## config.mk

```make
export PLATFORM = asap7
export DESIGN_NAME = smbus_reg_ctrl
export DESIGN_NICKNAME = d
export VERILOG_FILES = /design/src/rtl/smbus_reg_ctrl.sv
export SDC_FILE = /design/constraint.sdc
export NUM_CORES = 1
export LEC_CHECK = 0
export BUFFER_PORTS_ARGS = -buffer_cell BUFx4_ASAP7_75t_R
export CORE_MARGIN = 1
export CORE_UTILIZATION = 40
export CORNER = TC
export CTS_CLUSTER_SIZE = 40
export DETAILED_ROUTE_END_ITERATION = 12
export MAX_ROUTING_LAYER = M5
export SLEW_MARGIN = 20
export SYNTH_ARGS = -nofsm -noshare
export SYNTH_HDL_FRONTEND = slang
export SYNTH_SLANG_ARGS = --single-unit
```

## constraint.sdc

```tcl
# times in ps, capacitances in fF
create_clock -name CLK_IN -period 310 [get_ports CLK_IN]
set_input_delay 62 -clock CLK_IN [delete_from_list [all_inputs] [get_ports CLK_IN]]
set_output_delay 62 -clock CLK_IN [all_outputs]
set_load 10 [all_outputs]
```

## src/rtl/smbus_reg_ctrl.sv

```systemverilog
// Register-bank controller behind an SMBus slave: turns byte strobes into
// auto-incrementing register accesses and arbitrates the bank write port with local logic.
module smbus_reg_ctrl #(
  parameter int                      NUM_REGS = 16,
  parameter logic [NUM_REGS-1:0]     RO_MASK  = '0,
  parameter logic [NUM_REGS*8-1:0]   REG_INIT = '0
) (
  input  logic                       CLK_IN,
  input  logic                       RESET_N,
  input  logic [7:0]                 OFFSET,
  input  logic [7:0]                 DATA_OUT,
  input  logic                       WRITE_EN,
  input  logic                       READ_EN,
  input  logic                       START,
  input  logic                       STOP,
  output logic [7:0]                 DATA_IN,
  input  logic                       LOCAL_REQ,
  input  logic [7:0]                 LOCAL_ADDR,
  input  logic [7:0]                 LOCAL_WDATA,
  output logic                       LOCAL_ACK,
  output logic [NUM_REGS*8-1:0]      REG_BANK,
  output logic                       HOST_WR_STB,
  output logic [7:0]                 HOST_WR_ADDR
);

  localparam int              AW    = $clog2(NUM_REGS);
  localparam logic [8:0]      DEPTH = 9'(NUM_REGS);
  localparam logic [AW-1:0]   LAST  = AW'(NUM_REGS - 1);

  logic [7:0]    bank [NUM_REGS];
  logic [7:0]    ptr_reg;
  logic          first_reg;
  logic [7:0]    data_in_reg;
  logic          ack_reg;
  logic          wr_stb_reg;
  logic [7:0]    wr_addr_reg;

  logic [7:0]    ea;
  logic [AW-1:0] ea_idx;
  logic          ea_in_range;
  logic [7:0]    ptr_next;
  logic          host_wr;
  logic          grant;
  logic          local_in_range;
  logic [AW-1:0] local_idx;

  always_comb begin
    ea             = first_reg ? OFFSET : ptr_reg;
    ea_idx         = ea[AW-1:0];
    ea_in_range    = {1'b0, ea} < DEPTH;
    ptr_next       = (ea_in_range && ea_idx == LAST) ? 8'h00 : ea + 8'd1;
    host_wr        = WRITE_EN && ea_in_range && !RO_MASK[ea_idx];
    // Host strobes own the write port; a local grant also waits out its own ack cycle.
    grant          = LOCAL_REQ && !WRITE_EN && !READ_EN && !ack_reg;
    local_in_range = {1'b0, LOCAL_ADDR} < DEPTH;
    local_idx      = LOCAL_ADDR[AW-1:0];
  end

  always_ff @(posedge CLK_IN or negedge RESET_N) begin
    if (!RESET_N) begin
      ptr_reg     <= 8'h00;
      first_reg   <= 1'b0;
      data_in_reg <= 8'hFF;
      ack_reg     <= 1'b0;
      wr_stb_reg  <= 1'b0;
      wr_addr_reg <= 8'h00;
    end else begin
      if (WRITE_EN || READ_EN)
        ptr_reg <= ptr_next;
      if (STOP)
        first_reg <= 1'b0;
      else if (START)
        first_reg <= 1'b1;
      else if (WRITE_EN || READ_EN)
        first_reg <= 1'b0;
      // A simultaneous read and write is treated as a write only.
      if (READ_EN && !WRITE_EN)
        data_in_reg <= ea_in_range ? bank[ea_idx] : 8'hFF;
      ack_reg    <= grant;
      wr_stb_reg <= host_wr;
      if (host_wr)
        wr_addr_reg <= ea;
    end
  end

  always_ff @(posedge CLK_IN or negedge RESET_N) begin
    if (!RESET_N) begin
      for (int i = 0; i < NUM_REGS; i++)
        bank[i] <= REG_INIT[8*i +: 8];
    end else if (host_wr) begin
      bank[ea_idx] <= DATA_OUT;
    end else if (grant && local_in_range) begin
      bank[local_idx] <= LOCAL_WDATA;
    end
  end

  genvar gi;
  generate
    for (gi = 0; gi < NUM_REGS; gi++) begin : g_flat
      assign REG_BANK[8*gi +: 8] = bank[gi];
    end
  endgenerate

  assign DATA_IN      = data_in_reg;
  assign LOCAL_ACK    = ack_reg;
  assign HOST_WR_STB  = wr_stb_reg;
  assign HOST_WR_ADDR = wr_addr_reg;

endmodule
```

## asap7_excerpts/config.mk

```make
# Some lines of asap7/config.mk
# A value set with ?= is a default, which the design's own settings replace.
export DONT_USE_CELLS          = *x1p*_ASAP7* *xp*_ASAP7*
export DONT_USE_CELLS          += SDF* ICG*
export IO_PLACER_H             ?= M4
export IO_PLACER_V             ?= M5
export MIN_ROUTING_LAYER       ?= M2
export MIN_CLK_ROUTING_LAYER   ?= M4
export MAX_ROUTING_LAYER       ?= M7
```

## asap7_excerpts/tech.lef

```lef
# Some lines of asap7/lef/asap7_tech_1x_201209.lef
LAYER M1
  TYPE ROUTING ;
  DIRECTION VERTICAL ;
  PITCH 0.036 ;
  WIDTH 0.018 ;
END M1
LAYER M2
  TYPE ROUTING ;
  DIRECTION HORIZONTAL ;
  WIDTH 0.018 ;
  PITCH 0.045 0.036 ;
END M2
LAYER M3
  TYPE ROUTING ;
  DIRECTION VERTICAL ;
  PITCH 0.036 ;
  WIDTH 0.018 ;
END M3
LAYER M4
  TYPE ROUTING ;
  DIRECTION HORIZONTAL ;
  PITCH 0.048 ;
  WIDTH 0.024 ;
END M4
LAYER M5
  TYPE ROUTING ;
  DIRECTION VERTICAL ;
  PITCH 0.048 ;
  WIDTH 0.024 ;
END M5
LAYER M6
  TYPE ROUTING ;
  DIRECTION HORIZONTAL ;
  PITCH 0.064 ;
  WIDTH 0.032 ;
END M6
LAYER M7
  TYPE ROUTING ;
  DIRECTION VERTICAL ;
  PITCH 0.064 ;
  WIDTH 0.032 ;
  TYPE ROUTING ;
  DIRECTION VERTICAL ;
END M7
# Some lines of asap7/lef/asap7sc7p5t_28_R_1x_220121a.lef
SITE asap7sc7p5t
  CLASS CORE ;
  SIZE 0.054 BY 0.270 ;
END asap7sc7p5t
```

## asap7_excerpts/setRC.tcl

```tcl
# Some lines of asap7/setRC.tcl
# kohm/um and fF/um, for estimates until the routed wires are extracted.
set_layer_rc -layer M2 -resistance 4.62311E-02 -capacitance 1.84542E-01
set_layer_rc -layer M3 -resistance 3.63251E-02 -capacitance 1.53955E-01
set_layer_rc -layer M4 -resistance 2.03083E-02 -capacitance 1.89434E-01
set_layer_rc -layer M5 -resistance 1.93005E-02 -capacitance 1.71593E-01
set_layer_rc -layer M6 -resistance 1.18619E-02 -capacitance 1.76146E-01
set_layer_rc -layer M7 -resistance 1.25311E-02 -capacitance 1.47030E-01
set_wire_rc -signal -resistance 3.23151E-02 -capacitance 1.73323E-01
set_wire_rc -clock -resistance 5.13971E-02 -capacitance 1.44549E-01
```

## asap7_excerpts/cells.lib

```liberty
/* Excerpt of the cell library that the flow read, with its values unchanged. Cells: for some kinds
   of gate, the type with the most instances after synthesis (run 1). It also covers part of the
   worst setup path after synthesis (run 1). Some of that path's arcs have their delay table, with
   only the index points near the path's slews and loads. Units and nominal conditions, the same in
   each file, are given once. Everything else is left out. */
/* asap7/lib/NLDM/asap7sc7p5t_AO_RVT_TT_nldm_211120.lib.gz */
library (asap7sc7p5t_AO_RVT_TT_nldm_211120) {
  delay_model : table_lookup;
  capacitive_load_unit (1,ff);
  leakage_power_unit : "1pW";
  time_unit : "1ps";
  voltage_unit : "1V";
  nom_temperature : 25;
  nom_voltage : 0.7;
  operating_conditions (PVT_0P7V_25C) {
    process : 1;
    temperature : 25;
    voltage : 0.7;
  }
  lu_table_template (delay_template_7x7_x1) {
    variable_1 : input_net_transition;
    variable_2 : total_output_net_capacitance;
  }
  cell (AO211x2_ASAP7_75t_R) {
    area : 0.23328;
    pin (Y) {
      direction : output;
      function : "(A1 * A2) + (B) + (C)";
      max_capacitance : 92.16;
      timing () {
        related_pin : "A2";
        timing_sense : positive_unate;
        timing_type : combinational;
        cell_rise (delay_template_7x7_x1) {
          index_1 ("10, 20, 40");
          index_2 ("1.44, 2.88");
          values ( \
            "27.8398, 31.7463", \
            "30.0779, 33.9826", \
            "34.617, 38.5314" \
          );
        }
      }
    }
    pin (A1) {
      direction : input;
      capacitance : 0.904652;
    }
    pin (A2) {
      direction : input;
      capacitance : 0.85239;
    }
    pin (B) {
      direction : input;
      capacitance : 0.820134;
    }
    pin (C) {
      direction : input;
      capacitance : 0.859869;
    }
  }
  cell (AO22x1_ASAP7_75t_R) {
    area : 0.13122;
    leakage_power () {
      value : 109.675;
    }
    pin (Y) {
      direction : output;
      function : "(A1 * A2) + (B1 * B2)";
      max_capacitance : 46.08;
    }
    pin (A1) {
      direction : input;
      capacitance : 0.373286;
    }
    pin (A2) {
      direction : input;
      capacitance : 0.408576;
    }
    pin (B1) {
      direction : input;
      capacitance : 0.396932;
    }
    pin (B2) {
      direction : input;
      capacitance : 0.423442;
    }
  }
}
/* asap7/lib/NLDM/asap7sc7p5t_INVBUF_RVT_TT_nldm_220122.lib.gz */
library (asap7sc7p5t_INVBUF_RVT_TT_nldm_211120) {
  lu_table_template (delay_template_7x7_x1) {
    variable_1 : input_net_transition;
    variable_2 : total_output_net_capacitance;
  }
  cell (BUFx3_ASAP7_75t_R) {
    area : 0.08748;
    pin (Y) {
      direction : output;
      function : "A";
      max_capacitance : 92.16;
      timing () {
        related_pin : "A";
        timing_sense : positive_unate;
        timing_type : combinational;
        cell_rise (delay_template_7x7_x1) {
          index_1 ("5, 10, 20, 40, 80");
          index_2 ("2.88, 5.76, 11.52");
          values ( \
            "17.743, 21.9643, 29.8402", \
            "19.5031, 23.7218, 31.6066", \
            "22.7706, 26.961, 34.7612", \
            "28.069, 32.3295, 40.228", \
            "35.2581, 39.5581, 47.4627" \
          );
        }
      }
    }
    pin (A) {
      direction : input;
      capacitance : 0.62959;
    }
  }
  cell (INVx1_ASAP7_75t_R) {
    area : 0.04374;
    leakage_power () {
      value : 51.1588;
    }
    pin (Y) {
      direction : output;
      function : "!A";
      max_capacitance : 46.08;
      timing () {
        related_pin : "A";
        timing_sense : negative_unate;
        timing_type : combinational;
        cell_rise (delay_template_7x7_x1) {
          index_1 ("40, 80");
          index_2 ("1.44, 2.88");
          values ( \
            "20.6986, 28.2361", \
            "28.1233, 38.7407" \
          );
        }
      }
    }
    pin (A) {
      direction : input;
      capacitance : 0.619928;
    }
  }
}
/* asap7/lib/NLDM/asap7sc7p5t_OA_RVT_TT_nldm_211120.lib.gz */
library (asap7sc7p5t_OA_RVT_TT_nldm_211120) {
  lu_table_template (delay_template_7x7_x1) {
    variable_1 : input_net_transition;
    variable_2 : total_output_net_capacitance;
  }
  cell (OA31x2_ASAP7_75t_R) {
    area : 0.2187;
    pin (Y) {
      direction : output;
      function : "(A1 * B1) + (A2 * B1) + (A3 * B1)";
      max_capacitance : 92.16;
      timing () {
        related_pin : "A3";
        timing_sense : positive_unate;
        timing_type : combinational;
        cell_rise (delay_template_7x7_x1) {
          index_1 ("10, 20, 40");
          index_2 ("1.44, 2.88, 5.76");
          values ( \
            "26.418, 30.3392, 36.9512", \
            "29.3961, 33.2785, 39.8913", \
            "35.1633, 39.0822, 45.7021" \
          );
        }
      }
    }
    pin (A1) {
      direction : input;
      capacitance : 0.881756;
    }
    pin (A2) {
      direction : input;
      capacitance : 0.886317;
    }
    pin (A3) {
      direction : input;
      capacitance : 1.06364;
    }
    pin (B1) {
      direction : input;
      capacitance : 0.5018;
    }
  }
}
/* asap7/lib/NLDM/asap7sc7p5t_SEQ_RVT_TT_nldm_220123.lib */
library (asap7sc7p5t_SEQ_RVT_TT_nldm_220123) {
  lu_table_template (delay_template_7x7) {
    variable_1 : input_net_transition;
    variable_2 : total_output_net_capacitance;
  }
  cell (DFFASRHQNx1_ASAP7_75t_R) {
    area : 0.37908;
    leakage_power () {
      value : 288.555;
    }
    pin (QN) {
      direction : output;
      function : "IQN";
      max_capacitance : 46.08;
      timing () {
        related_pin : "CLK";
        timing_sense : non_unate;
        timing_type : rising_edge;
        cell_fall (delay_template_7x7) {
          index_1 ("5, 10");
          index_2 ("2.88, 5.76");
          values ( \
            "67.2161, 80.6453", \
            "68.9454, 82.3745" \
          );
        }
      }
    }
    pin (CLK) {
      direction : input;
      capacitance : 0.462899;
    }
    pin (D) {
      direction : input;
      capacitance : 0.561679;
    }
    pin (RESETN) {
      direction : input;
      capacitance : 0.73979;
    }
    pin (SETN) {
      direction : input;
      capacitance : 1.07945;
    }
    ff (IQN,IQNN) {
      clear : "!SETN";
      clocked_on : "CLK";
      next_state : "!D";
      preset : "!RESETN";
    }
  }
}
/* asap7/lib/NLDM/asap7sc7p5t_SIMPLE_RVT_TT_nldm_211120.lib.gz */
library (asap7sc7p5t_SIMPLE_RVT_TT_nldm_211120) {
  lu_table_template (delay_template_7x7_x1) {
    variable_1 : input_net_transition;
    variable_2 : total_output_net_capacitance;
  }
  cell (OR2x2_ASAP7_75t_R) {
    area : 0.08748;
    pin (Y) {
      direction : output;
      function : "(A) + (B)";
      max_capacitance : 92.16;
      timing () {
        related_pin : "A";
        timing_sense : positive_unate;
        timing_type : combinational;
        cell_rise (delay_template_7x7_x1) {
          index_1 ("40, 80, 160");
          index_2 ("1.44, 2.88");
          values ( \
            "29.8404, 33.2585", \
            "38.0545, 41.5903", \
            "49.3226, 53.1537" \
          );
        }
      }
    }
    pin (A) {
      direction : input;
      capacitance : 0.506717;
    }
    pin (B) {
      direction : input;
      capacitance : 0.520764;
    }
  }
}
```

Word-level counts from Yosys, hierarchy flattened
Memories as Yosys holds them, arrays and structs flattened.
Cells that the tools add are included.
{"block": "totals", "reg_bits": 155, "rom_bits": 16, "in_bits": 39, "output_inout_bits": 146, "elab_cells": 69, "memories": 1}
{"name": "(no name shown)", "words": 16, "width": 1, "read_ports": 1, "rd_clocked_by_memory_dff": 0, "write_ports": 0, "line_no": "52", "text": "host_wr = WRITE_EN && ea_in_range && !RO_MASK[ea_idx];"}
{"block": "classes", "addsub": 1, "order_cmp": 7, "eq_ne": 1, "muxes": 18, "bitwise_logic": 2, "n_reduce_logical": 17}
{"cell": "$bwmux 128", "n": 2}
{"cell": "$mux 128", "n": 2}
{"cell": "$demux 8 s4", "n": 2}
{"cell": "$mux 8", "n": 7}
{"cell": "$bmux 8 s4", "n": 1}
{"cell": "$lt 8x5->1 const B", "n": 2}
{"cell": "$ge 5x5->1 const B", "n": 2}
{"cell": "$logic_and 1x1->1", "n": 10}
{"cell": "$lt 5x1->1 const B", "n": 2}
{"cell": "$not 4->5", "n": 2}
{"cell": "$add 8x1->8 const B", "n": 1}
{"cell": "$lt 4x5->1 const B", "n": 1}
{"cell": "$eq 4x4->1 const B", "n": 1}
{"cell": "$logic_not 1->1", "n": 4}
{"cell": "$mux 1", "n": 4}
{"cell": "$reduce_bool 3->1", "n": 1}
{"cell": "$reduce_bool 2->1", "n": 1}
{"cell": "$logic_or 1x1->1", "n": 1}

Depth between registers and ports, before layout
Gate-level depths: netlist (run 1).
{"block": "logic_depth", "depth_word": 8, "ltp_mapped": 10, "mapped_depth_nobuf": 7}

Least setup slack after synthesis (run 1)
OpenSTA, ideal clock, no wires.
{"block": "synth_path", "path_kind": "register -> register", "startpoint": "register ptr_reg[0]", "endpoint": "register data_in_reg[1] (netlist: DATA_IN[1])", "setup_time_ps": 19.0, "arrival_time_ps": 309.0, "required_ps": 291.0, "slack_ps": -18.0, "path_stages_with_launch": 9, "path_buffers": 2, "synth_period_minus_slack_ps": 328.0, "path_cell_list": "DFFASRHQNx1 INVx1 AND3x1 OR2x2 BUFx3 BUFx3 AO211x2 AO211x2 OA31x2"}
{"block": "synth_via", "elab_chain_len": 6, "word_cells_on_any_way": 7, "cone_classes": "order compare (1); mux (5); bitwise (1)"}
{"element": "from (decl)", "line_no": "31", "text": "logic [7:0] ptr_reg;"}
{"element": "from (signal assigned)", "line_no": "69", "text": "ptr_reg <= ptr_next;"}
{"element": "$mux 8 (*)", "line_no": "48", "text": "ea = first_reg ? OFFSET : ptr_reg;"}
{"element": "$not 4->5 (not written as such)", "line_no": "78", "text": "data_in_reg <= ea_in_range ? bank[ea_idx] : 8'hFF;"}
{"element": "$bmux 8 s4", "line_no": "78"}
{"element": "$mux 8 (not written as such) (2 in a row)", "line_no": "78"}
{"element": "$mux 8 (*)", "line_no": "78"}
{"element": "to (signal assigned)", "line_no": "78"}
{"element": "to (decl)", "line_no": "33", "text": "logic [7:0] data_in_reg;"}
Every way passes the cells marked *; elsewhere a longest branch is shown, timed or not. The select of a mux whose other input is x is not followed.
A chain may end at the register's enable or synchronous reset.

Worst setup path after layout (run 1)
{"block": "layout_path", "startpoint": "register first_reg", "endpoint": "register bank, in the netlist REG_BANK[101]"}
{"block": "layout_via", "elab_chain_len": 8, "word_cells_on_any_way": 16, "cone_classes": "order compare (3); mux (6); bitwise (1); reduce/logical (5); memory (1)"}
{"element": "from (decl)", "line_no": "32", "text": "logic first_reg;"}
{"element": "from (signal assigned)", "line_no": "62", "text": "first_reg <= 1'b0;"}
{"element": "from (signal assigned)", "line_no": "71", "text": "first_reg <= 1'b0;"}
{"element": "from (signal assigned)", "line_no": "73", "text": "first_reg <= 1'b1;"}
{"element": "$mux 8 (*)", "line_no": "48"}
{"element": "$not 4->5 (not written as such)", "line_no": "91", "text": "bank[ea_idx] <= DATA_OUT;"}
{"element": "$ge 5x5->1 (not written as such) or $lt 5x1->1 (tied branches)", "line_no": "91"}
{"element": "$logic_and 1x1->1 (not written as such)", "line_no": "91"}
{"element": "$mux 8 (not written as such)", "line_no": "91"}
{"element": "$demux 8 s4", "line_no": "91"}
{"element": "$bwmux 128", "line_no": "91"}
{"element": "$mux 128", "line_no": "90", "text": "end else if (host_wr) begin"}
{"element": "to (signal, indexed assignment)", "line_no": "89", "text": "bank[i] <= REG_INIT[8*i +: 8];"}
{"element": "to (decl)", "line_no": "30", "text": "logic [7:0] bank [NUM_REGS];"}
Marked as above.

The excerpt's cells in the synthesized netlist (run 1)
{"lib_cell": "INVx1", "n": 172, "total_area_um2": 7.523}
{"lib_cell": "DFFASRHQNx1", "n": 155, "total_area_um2": 58.757}
{"lib_cell": "AO22x1", "n": 120, "total_area_um2": 15.746}
{"lib_cell": "AO211x2", "n": 15, "total_area_um2": 3.499}
{"lib_cell": "OA31x2", "n": 12, "total_area_um2": 2.624}
{"lib_cell": "OR2x2", "n": 9, "total_area_um2": 0.787}
{"lib_cell": "BUFx3", "n": 7, "total_area_um2": 0.612}
{"lib_cell": "types not in the excerpt (36)", "n": 467, "total_area_um2": 49.922}
{"lib_cell": "all cells", "n": 957, "total_area_um2": 139.472}

Worst setup path after synthesis (run 1), arc by arc
OpenSTA, ideal clock, no wires.
{"block": "synth_path_start", "path_kind": "register -> register", "launch_clk_at_ps": 0.0}
{"lib_cell": "DFFASRHQNx1", "pins": "CLK->QN", "edges": "rise->fall", "input_slew_ps": 0.0, "load_cap_fF": 4.75, "arc_delay_ps": 74.2}
{"lib_cell": "INVx1", "pins": "A->Y", "edges": "fall->rise", "input_slew_ps": 50.1, "load_cap_fF": 2.10, "arc_delay_ps": 26.4}
{"lib_cell": "AND3x1", "pins": "B->Y", "edges": "rise->rise", "input_slew_ps": 30.8, "load_cap_fF": 4.33, "arc_delay_ps": 44.7}
{"lib_cell": "OR2x2", "pins": "A->Y", "edges": "rise->rise", "input_slew_ps": 43.2, "load_cap_fF": 0.63, "arc_delay_ps": 28.6}
{"lib_cell": "BUFx3", "pins": "A->Y", "edges": "rise->rise", "input_slew_ps": 8.8, "load_cap_fF": 7.15, "arc_delay_ps": 25.2}
{"lib_cell": "BUFx3", "pins": "A->Y", "edges": "rise->rise", "input_slew_ps": 25.0, "load_cap_fF": 6.21, "arc_delay_ps": 28.9}
{"lib_cell": "AO211x2", "pins": "A2->Y", "edges": "rise->rise", "input_slew_ps": 22.5, "load_cap_fF": 0.84, "arc_delay_ps": 29.0}
{"lib_cell": "AO211x2", "pins": "A2->Y", "edges": "rise->rise", "input_slew_ps": 12.8, "load_cap_fF": 1.06, "arc_delay_ps": 27.4}
{"lib_cell": "OA31x2", "pins": "A3->Y", "edges": "rise->rise", "input_slew_ps": 11.9, "load_cap_fF": 0.56, "arc_delay_ps": 24.6}
{"block": "synth_capture", "arrival_time_ps": 309.0, "required_ps": 291.0, "slack_ps": -18.0}

==> impl_metrics.csv, run 1 <==
group,metric,value,unit
logic_synthesis,ys_top_cells_by_count,"INVx1, DFFASRHQNx1, AO22x1, AO221x1, OA21x2",
layout,fillers,1822,
global_routing,grt_start_max_net_pins,51,
die,die_w,20.7,um
setup_path,crit_family,"compound AO/OA/AOI/OAI gates",
setup_path,rrSetupSlack,-34,ps
setup_path,slowest_stage,"DFFASRHQNx1",
layout,drive_gt1_share,37.1,%
logic_synthesis,synth_xor_area_share,0.460,%
die,fp.dieH,20.7,um
layout,ff_latch_area,58.8,sq um
timing,worst_pin_slew,169,ps
clock_network,cts_tree,"built",
min_path,hold_class,"in2reg",
logic_synthesis,netlist.area_leader.share,42.1,%
pwr,clkPwrFrac,18.8,%
global_routing,grt_pass1_vias,10500,
timing,fin_worst_skew,6.07,ps
setup_path,critPathRequiredTime,388,ps
logic_synthesis,syn_avg_cell_area,0.146,sq um
setup_path,path_cells,"BUFx6f -> OR3x1 -> AO221x1 -> BUFx6f -> BUFx6f -> AO221x1 -> AO21x2 -> AO221x1 -> OA21x2",
pwr,swShare,45.6,%
timing,setup_violations,138,
pwr,combinationalPowerShare,54.7,%
global_routing,grt.total_usage,16.8,%
setup_path,arrival,422,ps
setup_path,crit_type,"reg2reg",
setup_path,ff2ff_path_depth,9,
min_path,min-delay-start,"STOP",
setup_path,critical_path.endpoint_type,"flop",
run_status,status,"complete, but fails checks",
logic_synthesis,ys_async_sr_fraction,100,%
detailed_routing,viasPerCell,8.16,
setup_path,critPathLaunchType,"flop",
clock_network,ctsRootBufferMaster,"BUFx4",
clock_network,clock_latency,88,ps
detailed_routing,antenna_left,0,
pwr,pwr_density_cell,16100,nW/um^2
clock_network,cts.clk_slew.worst_paths,16,ps
pwr,irDropWorstVdd,4.27,mV
clock_network,clk_path_buf_depth,2,
timing,final.min_clock_period,344,ps
logic_synthesis,yosysMostFrequentCell,"INVx1",
run_status,failed_checks,"negative setup slack",
die,die_area,427,sq um
logic_synthesis,yosys_register_bits,155,
pwr,power.switching,0.00134,W
logic_synthesis,synth_compound_area_share,35.5,%
placement,port_buffers,184,
setup_path,crit_path_max_fanout,11,
detailed_routing,first_iter_violations,507,
global_routing,overflow,0,
die,row_count,68,
global_routing,grt_pass1_wl,6660,um
layout,fin_area,183,sq um
clock_network,htree_levels,4,
setup_path,path_buf_inv,3,
job,drv_cap,0,
detailed_routing,drtPass1Iterations,4,
pwr,p_int,0.00160,W
layout,multi_input_area,69.2,sq um
timing,grt_setup_unrepaired,"yes",
logic_synthesis,ys.warnings.count,1,
logic_synthesis,synth_area,139,sq um
layout,largest_reg_flops,128,
placement,place_congestion,0.661,
detailed_routing,routed_wl,4710,um
min_path,min_to,"first_reg$_DFFE_PN0P_",
layout,n_antenna_cell,0,
detailed_routing,drc,0,
timing,finalHoldWorstSlack,9.21,ps
min_path,hold_path_depth,3,
detailed_routing,dr_total_vias,12400,
timing,timing.final.crit_share,111,%
setup_path,regToRegStartpoint,"first_reg$_DFFE_PN0P_",
logic_synthesis,synthAdderAreaFrac,0,%
timing,setup_tns,-2088,ps
die,core-area,342,sq um
logic_synthesis,ys_seq_area_share,42.1,%
pwr,p_leak,158,nW
die,ios,185,
logic_synthesis,synthCells,957,
timing,slew_headroom,47.1,%
layout,syn_to_final_growth,31.1,%
setup_path,critPathMaxStageDelay,61,ps
pwr,total_power,0.00294,W
logic_synthesis,synth_comb_area_leader,"compound AO/OA/AOI/OAI gates",
timing,max_clock_freq,2910,MHz
timing,setup_slack,-34.1,ps
pwr,p_seq_share,26.5,%
detailed_routing,wl_per_cell,3.10,um
timing,timing_hold_violations_final,0,
logic_synthesis,synth_simple_gate_area_share,12.3,%
logic_synthesis,synthFlopType,"DFFASRHQNx1",
placement,dpl_cell_area,174,sq um
clock_network,cts-buffers-inserted,17,
logic_synthesis,netlist-cell-type-count,43,
setup_path,r2r_end,"REG_BANK[101]$_DFFE_PN0P_",
timing,drv_slew,0,
layout,final_nets,1410,
logic_synthesis,synthTopCellsByArea,"DFFASRHQNx1, AO22x1, AO221x1",
die,initial_utilization,40.8,%
placement,dp_hpwl,3400,um
logic_synthesis,yosysTopAreaCell,"DFFASRHQNx1",
clock_network,clock-sinks,155,
## through the flow
stage          setup slack (ps)  utilization, %  instances
4_1_cts                   -29.1            52.9       1510
5_1_grt                   -37.4            53.4       1520
3_3_place_gp              -26.4            50.8       1467
6_report                  -34.1            53.4       1520
2_1_floorplan             -10.4               -       1111
3_5_place_dp              -27.9            50.8       1467
## power by group through the flow
stage	Sequential (W)	Combinational, W	Clock, W
floorplan	0.000785	0.00109	0
global placement	0.000790	0.00156	0
detailed placement	0.000791	0.00156	0
CTS	0.000780	0.00158	0.000556
global route	0.000786	0.00165	0.000573
finish	0.000779	0.00161	0.000552
## kinds of logic after synthesis
logic type | count (synthesis)
flip-flops | 155
AND/OR/NAND/NOR | 176
other | 1
AO/OA/AOI/OAI | 383
buffers and inverters | 238
XOR/XNOR | 4
## worst max path at each step
stage / slack (ps) / startpoint / endpoint / depth (start not counted)
after global placement: -26 / first_reg$_DFFE_PN0P_ / REG_BANK[98]$_DFFE_PN0P_ / 9
after floorplan: -10 / first_reg$_DFFE_PN0P_ / REG_BANK[80]$_DFFE_PN0P_ / 9
after CTS: -29 / first_reg$_DFFE_PN0P_ / REG_BANK[96]$_DFFE_PN0P_ / 9
after global routing: -37 / first_reg$_DFFE_PN0P_ / REG_BANK[96]$_DFFE_PN0P_ / 9
after detailed placement: -28 / first_reg$_DFFE_PN0P_ / REG_BANK[98]$_DFFE_PN0P_ / 9
final: -34 / first_reg$_DFFE_PN0P_ / REG_BANK[101]$_DFFE_PN0P_ / 9
## layout make-up
cell class                      count  share of cell area [%]
Inverter                          173                    4.20
Clock buffer                       25                    2.54
Tap cell                          136                    2.17
Clock inverter                      7                   0.343
Multi-Input combinational cell    568                    37.9
Sequential cell                   155                    32.1
Timing Repair Buffer              301                    17.0
Tie cell                          155                    3.71
## routing by layer
metal,wire [um],global-route usage (%),vias to the layer above
M2,1710,30.5,6916
M7,0,-,-
M4,567,3.86,165
M5,139,2.80,0
M6,0,-,0
M3,2290,25.9,1162
M1,-,-,4153
## tightest hold or removal path: stages
cell    delay, ps
BUFx2          13
BUFx4          22
NOR2x1         12
## timing repair
action,in CTS,in global routing
setup buffers,6,5
hold buffers,3,1
resized for setup,22,21
hold endpoints to repair,12,1
pin swaps,22,28
cloned,2,4
setup endpoints to repair,136,141
## layout by cell type, fill, tap and decap left out, types with 47 or more instances in the layout
cell         netlist  routed
BUFx4              0     185
INVx1            172     171
DFFASRHQNx1      155     155
TIEHIx1            1     155
AO22x1           120     118
BUFx3              7      75
AO221x1           62      62
OA21x2            56      56
AO21x1            55      54
NOR2x1            48      47
Note: power is estimated with default switching activity, not from simulation.
==> run 2: changes to the inputs <==
Settings changed: ABC_AREA set to 1.
==> run 2 against run 1 <==
- register-to-register slack got worse by 9.7 ps
- total power fell by 35%
- via count rose by 38%
- die area rose by 43%
- largest cell class unchanged
- critical endpoint is now REG_BANK[114]$_DFFE_PN0P_
- clock skew rose by 3.3 ps
- sequential share of layout area fell by 10 points
- combinational power fell by 50%
- hold slack got worse by 4.2 ps
- sequential cell count did not move
- fmax fell by 2.7%
- largest power group unchanged
- the run still ends with negative setup slack unresolved
==> impl_metrics.csv, run 2 <==
group,metric,value,unit
timing,setup_violations,151,
timing,drv_slew,0,
logic_synthesis,yosysTopAreaCell,"DFFASRHQNx1",
layout,multi_input_area,135,sq um
logic_synthesis,ys_async_sr_fraction,100,%
run_status,status,"complete, but fails checks",
setup_path,rrSetupSlack,-44,ps
logic_synthesis,synthFlopType,"DFFASRHQNx1",
die,fp.dieH,24.7,um
layout,final_nets,2279,
logic_synthesis,netlist-cell-type-count,32,
layout,n_antenna_cell,0,
detailed_routing,antenna_left,0,
timing,worst_pin_slew,140,ps
pwr,irDropWorstVdd,3.61,mV
layout,drive_gt1_share,28.3,%
detailed_routing,drtPass1Iterations,4,
setup_path,critPathLaunchType,"flop",
setup_path,regToRegStartpoint,"first_reg$_DFFE_PN0P_",
layout,layout_common_cells,"NAND2x1, OAI21x1, NOR2x1",
pwr,p_seq_share,21.5,%
timing,max_clock_freq,2830,MHz
logic_synthesis,yosys_register_bits,155,
logic_synthesis,ys.warnings.count,1,
min_path,hold_class,"in2reg",
global_routing,grt_start_max_net_pins,54,
die,initial_utilization,40.7,%
detailed_routing,dr_total_vias,17100,
min_path,hold_path_depth,3,
layout,ff_latch_area,58.8,sq um
die,core-area,508,sq um
setup_path,critical_path.endpoint_type,"flop",
setup_path,critPathRequiredTime,376,ps
setup_path,slowest_stage,"DFFASRHQNx1",
setup_path,crit_type,"reg2reg",
placement,place_congestion,0.701,
placement,dp_hpwl,4950,um
timing,slew_headroom,56.2,%
logic_synthesis,synthCells,1758,
layout,layout_commonest_cell,"NAND2x1",
pwr,clkPwrFrac,36.6,%
min_path,min_to,"first_reg$_DFFE_PN0P_",
pwr,combinationalPowerShare,41.9,%
detailed_routing,first_iter_violations,284,
setup_path,critPathMaxStageDelay,64,ps
clock_network,clock-sinks,155,
job,drv_cap,0,
timing,fin_worst_skew,9.39,ps
global_routing,grt_pass1_vias,15000,
pwr,p_int,0.00110,W
detailed_routing,wl_per_cell,2.64,um
timing,setup_tns,-5098,ps
die,row_count,83,
clock_network,htree_levels,4,
pwr,p_leak,269,nW
setup_path,ff2ff_path_depth,12,
placement,port_buffers,184,
clock_network,cts_tree,"built",
logic_synthesis,synthTopCellsByArea,"DFFASRHQNx1, NAND2x1, OAI21x1",
global_routing,grt.total_usage,16.5,%
run_status,failed_checks,"negative setup slack",
detailed_routing,routed_wl,6370,um
global_routing,grt_pass1_wl,9240,um
detailed_routing,viasPerCell,7.06,
clock_network,cts.clk_slew.worst_paths,14,ps
clock_network,clock_latency,94,ps
placement,dp.cells,2347,
setup_path,arrival,420,ps
layout,syn_to_final_growth,30.5,%
pwr,swShare,42.8,%
die,die_area,612,sq um
timing,setup_slack,-43.8,ps
timing,grt_setup_unrepaired,"yes",
setup_path,path_cells,"BUFx3 -> BUFx6f -> OAI21x1 -> NAND2x1 -> NOR2x2 -> NAND2x2 -> BUFx6f -> BUFx12f -> BUFx6f -> OAI21x1 -> OAI21x1 -> NAND2x1",
timing,final.min_clock_period,354,ps
logic_synthesis,ys_top_cells_by_count,"NAND2x1, OAI21x1, NOR2x1, INVx1, DFFASRHQNx1",
detailed_routing,drc,0,
layout,fillers,2749,
clock_network,cts-buffers-inserted,17,
setup_path,crit_path_max_fanout,7,
timing,finalHoldWorstSlack,5.05,ps
logic_synthesis,netlist.area_leader.share,28.4,%
global_routing,overflow,0,
logic_synthesis,synth_area,207,sq um
clock_network,clk_path_buf_depth,2,
pwr,pwr_density_cell,7110,nW/um^2
die,ios,185,
layout,finalCoreUtilization,53.1,%
logic_synthesis,ys_seq_area_share,28.4,%
layout,largest_reg_flops,128,
timing,timing.final.crit_share,114,%
die,die_w,24.7,um
setup_path,r2r_end,"REG_BANK[114]$_DFFE_PN0P_",
pwr,power.switching,0.000821,W
timing,timing_hold_violations_final,0,
min_path,min-delay-start,"STOP",
layout,finalNonFillerCells,2418,
logic_synthesis,yosysMostFrequentCell,"NAND2x1",
logic_synthesis,syn_avg_cell_area,0.118,sq um
clock_network,ctsRootBufferMaster,"BUFx8",
[run 2: changes by cell type after synthesis, sizes merged, moves of 62 or more]
cell,previous run,this run
AO22,128,0
AO221,62,0
AOI21,6,71
NAND2,20,461
NOR2,50,227
OAI21,7,324
OR3,8,73
[run 2: area by class of cell]
cell class | count | share of cell area [%]
tie | 155 | 2.51
tap | 166 | 1.79
inverter | 199 | 3.35
clock buffer | 20 | 2.13
multi-input combinational | 1297 | 50.0
sequential | 155 | 21.8
timing repair buffer | 415 | 18.0
clock inverter | 11 | 0.400
[run 2: worst max-delay path by stage]
stage                               start                         to  depth (start not counted)
floorplan           first_reg$_DFFE_PN0P_   REG_BANK[10]$_DFFE_PN0P_                         10
global placement    first_reg$_DFFE_PN0P_   REG_BANK[39]$_DFFE_PN0P_                         11
detailed placement  first_reg$_DFFE_PN0P_   REG_BANK[92]$_DFFE_PN0P_                         13
CTS                 first_reg$_DFFE_PN0P_   REG_BANK[49]$_DFFE_PN0P_                         10
global route        first_reg$_DFFE_PN0P_  REG_BANK[117]$_DFFE_PN0P_                         12
finish              first_reg$_DFFE_PN0P_  REG_BANK[114]$_DFFE_PN0P_                         12
[run 2: power by group through the flow]
| stage | clock (W) | combinational, W | sequential, W |
|---|---|---|---|
| 3_5_place_dp | 0 | 0.000709 | 0.000420 |
| 5_1_grt | 0.000729 | 0.000827 | 0.000414 |
| 6_report | 0.000702 | 0.000802 | 0.000413 |
| 2_1_floorplan | 0 | 0.000502 | 0.000420 |
| 3_3_place_gp | 0 | 0.000706 | 0.000420 |
| 4_1_cts | 0.000707 | 0.000755 | 0.000412 |
[run 2: cell families after synthesis]
kind of cell / Yosys count / synth area share [%]
buf+inv: 305 / 8.60
simple gates: 859 / 38.3
compound gates: 437 / 24.6
other cells: 1 / 0.0212
flops: 155 / 28.4
xor+xnor: 1 / 0.0776
[run 2: worst max-delay path, delay by kind of cell, from the launching register on]
family / cells / cell delay [ps]
AO/OA/AOI/OAI: 3 / 51
buffers and inverters: 5 / 129
flip-flops: 1 / 64
AND/OR/NAND/NOR: 4 / 79
[run 2: metrics by stage]
stage	setup WS, ps	area (sq um)	power (W)
6_report	-43.8	270	0.00192
5_1_grt	-50.5	270	0.00197
4_1_cts	-40.2	263	0.00187
3_5_place_dp	-43.5	251	0.00113
3_3_place_gp	-38.1	251	0.00113
2_1_floorplan	-42.2	216	0.000922
[run 2: what timing repair did]
item,in CTS,in global routing
endpoints found under the hold margin,13,0
pin swaps,10,101
gates resized for setup,56,93
setup buffers,12,19
cloned,5,3
endpoints found under the setup margin,151,151
hold buffers,1,0
[run 2: routing by layer]
layer  part of all wire, %  wire length, um  up-vias  global-route usage (%)
M1                       -                -     6334                       -
M2                      37             2390     9556                    29.0
M3                      50             3170     1024                    25.6
M4                     9.8              625      145                    3.88
M5                     3.0              189        0                    3.12
M6                       0                0        0                       -
M7                       0                0        -                       -
==> run 3: changes to the inputs <==
Settings changed: CORE_UTILIZATION 40 to 55, PLACE_DENSITY set to 0.8.
==> run 3 against run 2 <==
- the flow still finishes with violations (negative setup slack)
- total power down 9.4%
- clock power down 22%
- clock-buffer cell count up 3
- critical path depth up 1
- utilization up 18 points
- setup slack worse by 7.2 ps
- largest power group unchanged
==> impl_metrics.csv, run 3 (same netlist as run 2, synthesis figures left out) <==
group,metric,value,unit
placement,port_buffers,184,
run_status,failed_checks,"negative setup slack",
die,initial_utilization,55.8,%
detailed_routing,routed_wl,6000,um
setup_path,regToRegStartpoint,"first_reg$_DFFE_PN0P_",
layout,layout_commonest_cell,"NAND2x1",
layout,syn_to_final_growth,28.3,%
pwr,clkPwrFrac,31.4,%
die,fp.dieH,21.4,um
timing,worst_pin_slew,207,ps
setup_path,critPathRequiredTime,380,ps
layout,layout_common_cells,"NAND2x1, OAI21x1, NOR2x1",
global_routing,grt_start_max_net_pins,75,
clock_network,cts-buffers-inserted,17,
pwr,swShare,44.4,%
detailed_routing,first_iter_violations,339,
setup_path,rrSetupSlack,-51,ps
detailed_routing,dr_total_vias,17400,
detailed_routing,wl_m2,1880,um
timing,drv_slew,0,
timing,setup_tns,-6393,ps
pwr,p_leak,260,nW
clock_network,cts.clk_slew.worst_paths,18,ps
timing,max_clock_freq,2770,MHz
job,drv_cap,0,
pwr,pwr_density_cell,6550,nW/um^2
detailed_routing,viasPerCell,7.26,
timing,timing_hold_violations_final,0,
detailed_routing,m3_length,3050,um
clock_network,clock_latency,92,ps
global_routing,grt_pass1_wl,8860,um
timing,setup_slack,-51.1,ps
placement,dpl_cell_area,252,sq um
timing,final.min_clock_period,361,ps
detailed_routing,drtPass1Iterations,4,
setup_path,arrival,431,ps
layout,finalNonFillerCells,2394,
detailed_routing,drc,0,
pwr,p_int,0.000965,W
setup_path,crit_type,"reg2reg",
timing,setup_violations,149,
setup_path,critPathLaunchType,"flop",
global_routing,grt_pass1_vias,15500,
detailed_routing,dr.max_layer_used,"M5",
timing,finalHoldWorstSlack,11.2,ps
placement,dp.cells,2332,
setup_path,ff2ff_path_depth,13,
placement,dp_hpwl,4620,um
layout,n_antenna_cell,0,
clock_network,cts_tree,"built",
layout,drive_gt1_share,27.8,%
detailed_routing,antenna_left,0,
run_status,status,"complete, but fails checks",
pwr,irDropWorstVdd,3.32,mV
timing,slew_headroom,35.4,%
die,row_count,71,
placement,place_ws,-42.5,ps
pwr,power.switching,0.000771,W
min_path,hold_class,"in2async",
timing,grt_setup_unrepaired,"yes",
layout,fin_area,265,sq um
layout,final_nets,2279,
pwr,combinationalPowerShare,44.9,%
die,die_w,21.4,um
die,ios,185,
setup_path,critical_path.endpoint_type,"flop",
global_routing,grt.total_usage,20.6,%
detailed_routing,wl_per_cell,2.51,um
die,die_area,457,sq um
setup_path,crit_path_max_fanout,8,
die,core-area,371,sq um
timing,fin_worst_skew,7.91,ps
placement,place_congestion,0.753,
detailed_routing,route.m4.wl,876,um
clock_network,htree_levels,4,
setup_path,r2r_end,"REG_BANK[22]$_DFFE_PN0P_",
clock_network,clk_path_buf_depth,2,
global_routing,overflow,0,
timing,timing.final.crit_share,116,%
pwr,p_seq_share,23.7,%
clock_network,ctsRootBufferMaster,"BUFx4",
clock_network,clock-sinks,155,
layout,largest_reg_flops,128,
## run 3: cell types whose count changed in the layout (fill, tap and decap cells not counted), sizes merged
cell and delta:
BUF +3, INV -3
## run 3: area by class of cell
type / instances / area, sq um
Tie cell: 155 / 6.78
Timing Repair Buffer: 415 / 47.1
Inverter: 199 / 8.98
Clock buffer: 23 / 4.37
Multi-Input combinational cell: 1297 / 134
Tap cell: 142 / 4.14
Sequential cell: 155 / 58.8
Clock inverter: 8 / 0.700
Fill cell: 1880 / 105
## run 3: how the worst max path moves through the flow
stage | from | end | slack (ps) | cells after the start
after floorplan | first_reg$_DFFE_PN0P_ | REG_BANK[10]$_DFFE_PN0P_ | -42 | 10
final | first_reg$_DFFE_PN0P_ | REG_BANK[22]$_DFFE_PN0P_ | -51 | 13
after global placement | first_reg$_DFFE_PN0P_ | REG_BANK[28]$_DFFE_PN0P_ | -37 | 12
after global routing | first_reg$_DFFE_PN0P_ | REG_BANK[84]$_DFFE_PN0P_ | -60 | 13
after CTS | first_reg$_DFFE_PN0P_ | REG_BANK[24]$_DFFE_PN0P_ | -41 | 11
after detailed placement | first_reg$_DFFE_PN0P_ | REG_BANK[29]$_DFFE_PN0P_ | -43 | 12
## run 3: power by group through the flow
stage	Combinational [W]	Sequential, W	Clock [W]
4_1_cts	0.000753	0.000411	0.000547
6_report	0.000780	0.000412	0.000545
5_1_grt	0.000800	0.000412	0.000566
3_3_place_gp	0.000718	0.000419	0
2_1_floorplan	0.000502	0.000420	0
3_5_place_dp	0.000723	0.000420	0
## run 3: stage by stage
step | utilization, % | power, W
4_1_cts | 70.1 | 0.00171
6_report | 71.6 | 0.00174
2_1_floorplan | - | 0.000922
3_3_place_gp | 68.0 | 0.00114
3_5_place_dp | 68.0 | 0.00114
5_1_grt | 71.6 | 0.00178
## run 3: what timing repair did
| item | in CTS | in global routing |
|---|---|---|
| hold buffers | 6 | 0 |
| endpoints found under the hold margin | 16 | 0 |
| setup endpoints to repair | 150 | 152 |
| cloned | 2 | 2 |
| pin swaps | 12 | 22 |
| setup buffers | 7 | 14 |
| gates resized for setup | 46 | 57 |
## run 3: per-layer routing
layer	vias to the layer above	global-route usage, %
M1	6334	-
M2	9450	35.4
M3	1437	32.9
M4	167	4.95
M5	0	3.87
M6	0	-
M7	-	-
## run 3: worst max-delay path: stages (launching register included)
cell and delay (ps):
DFFASRHQNx1 67, BUFx6f 28, BUFx6f 23, BUFx6f 22, OAI21x1 22, BUFx6f 27
NAND2x2 29, NOR2x2 27, INVx2 12, NOR2x1 13, OAI21x1 15, BUFx6f 24
NAND2x1 12, NAND2x1 12
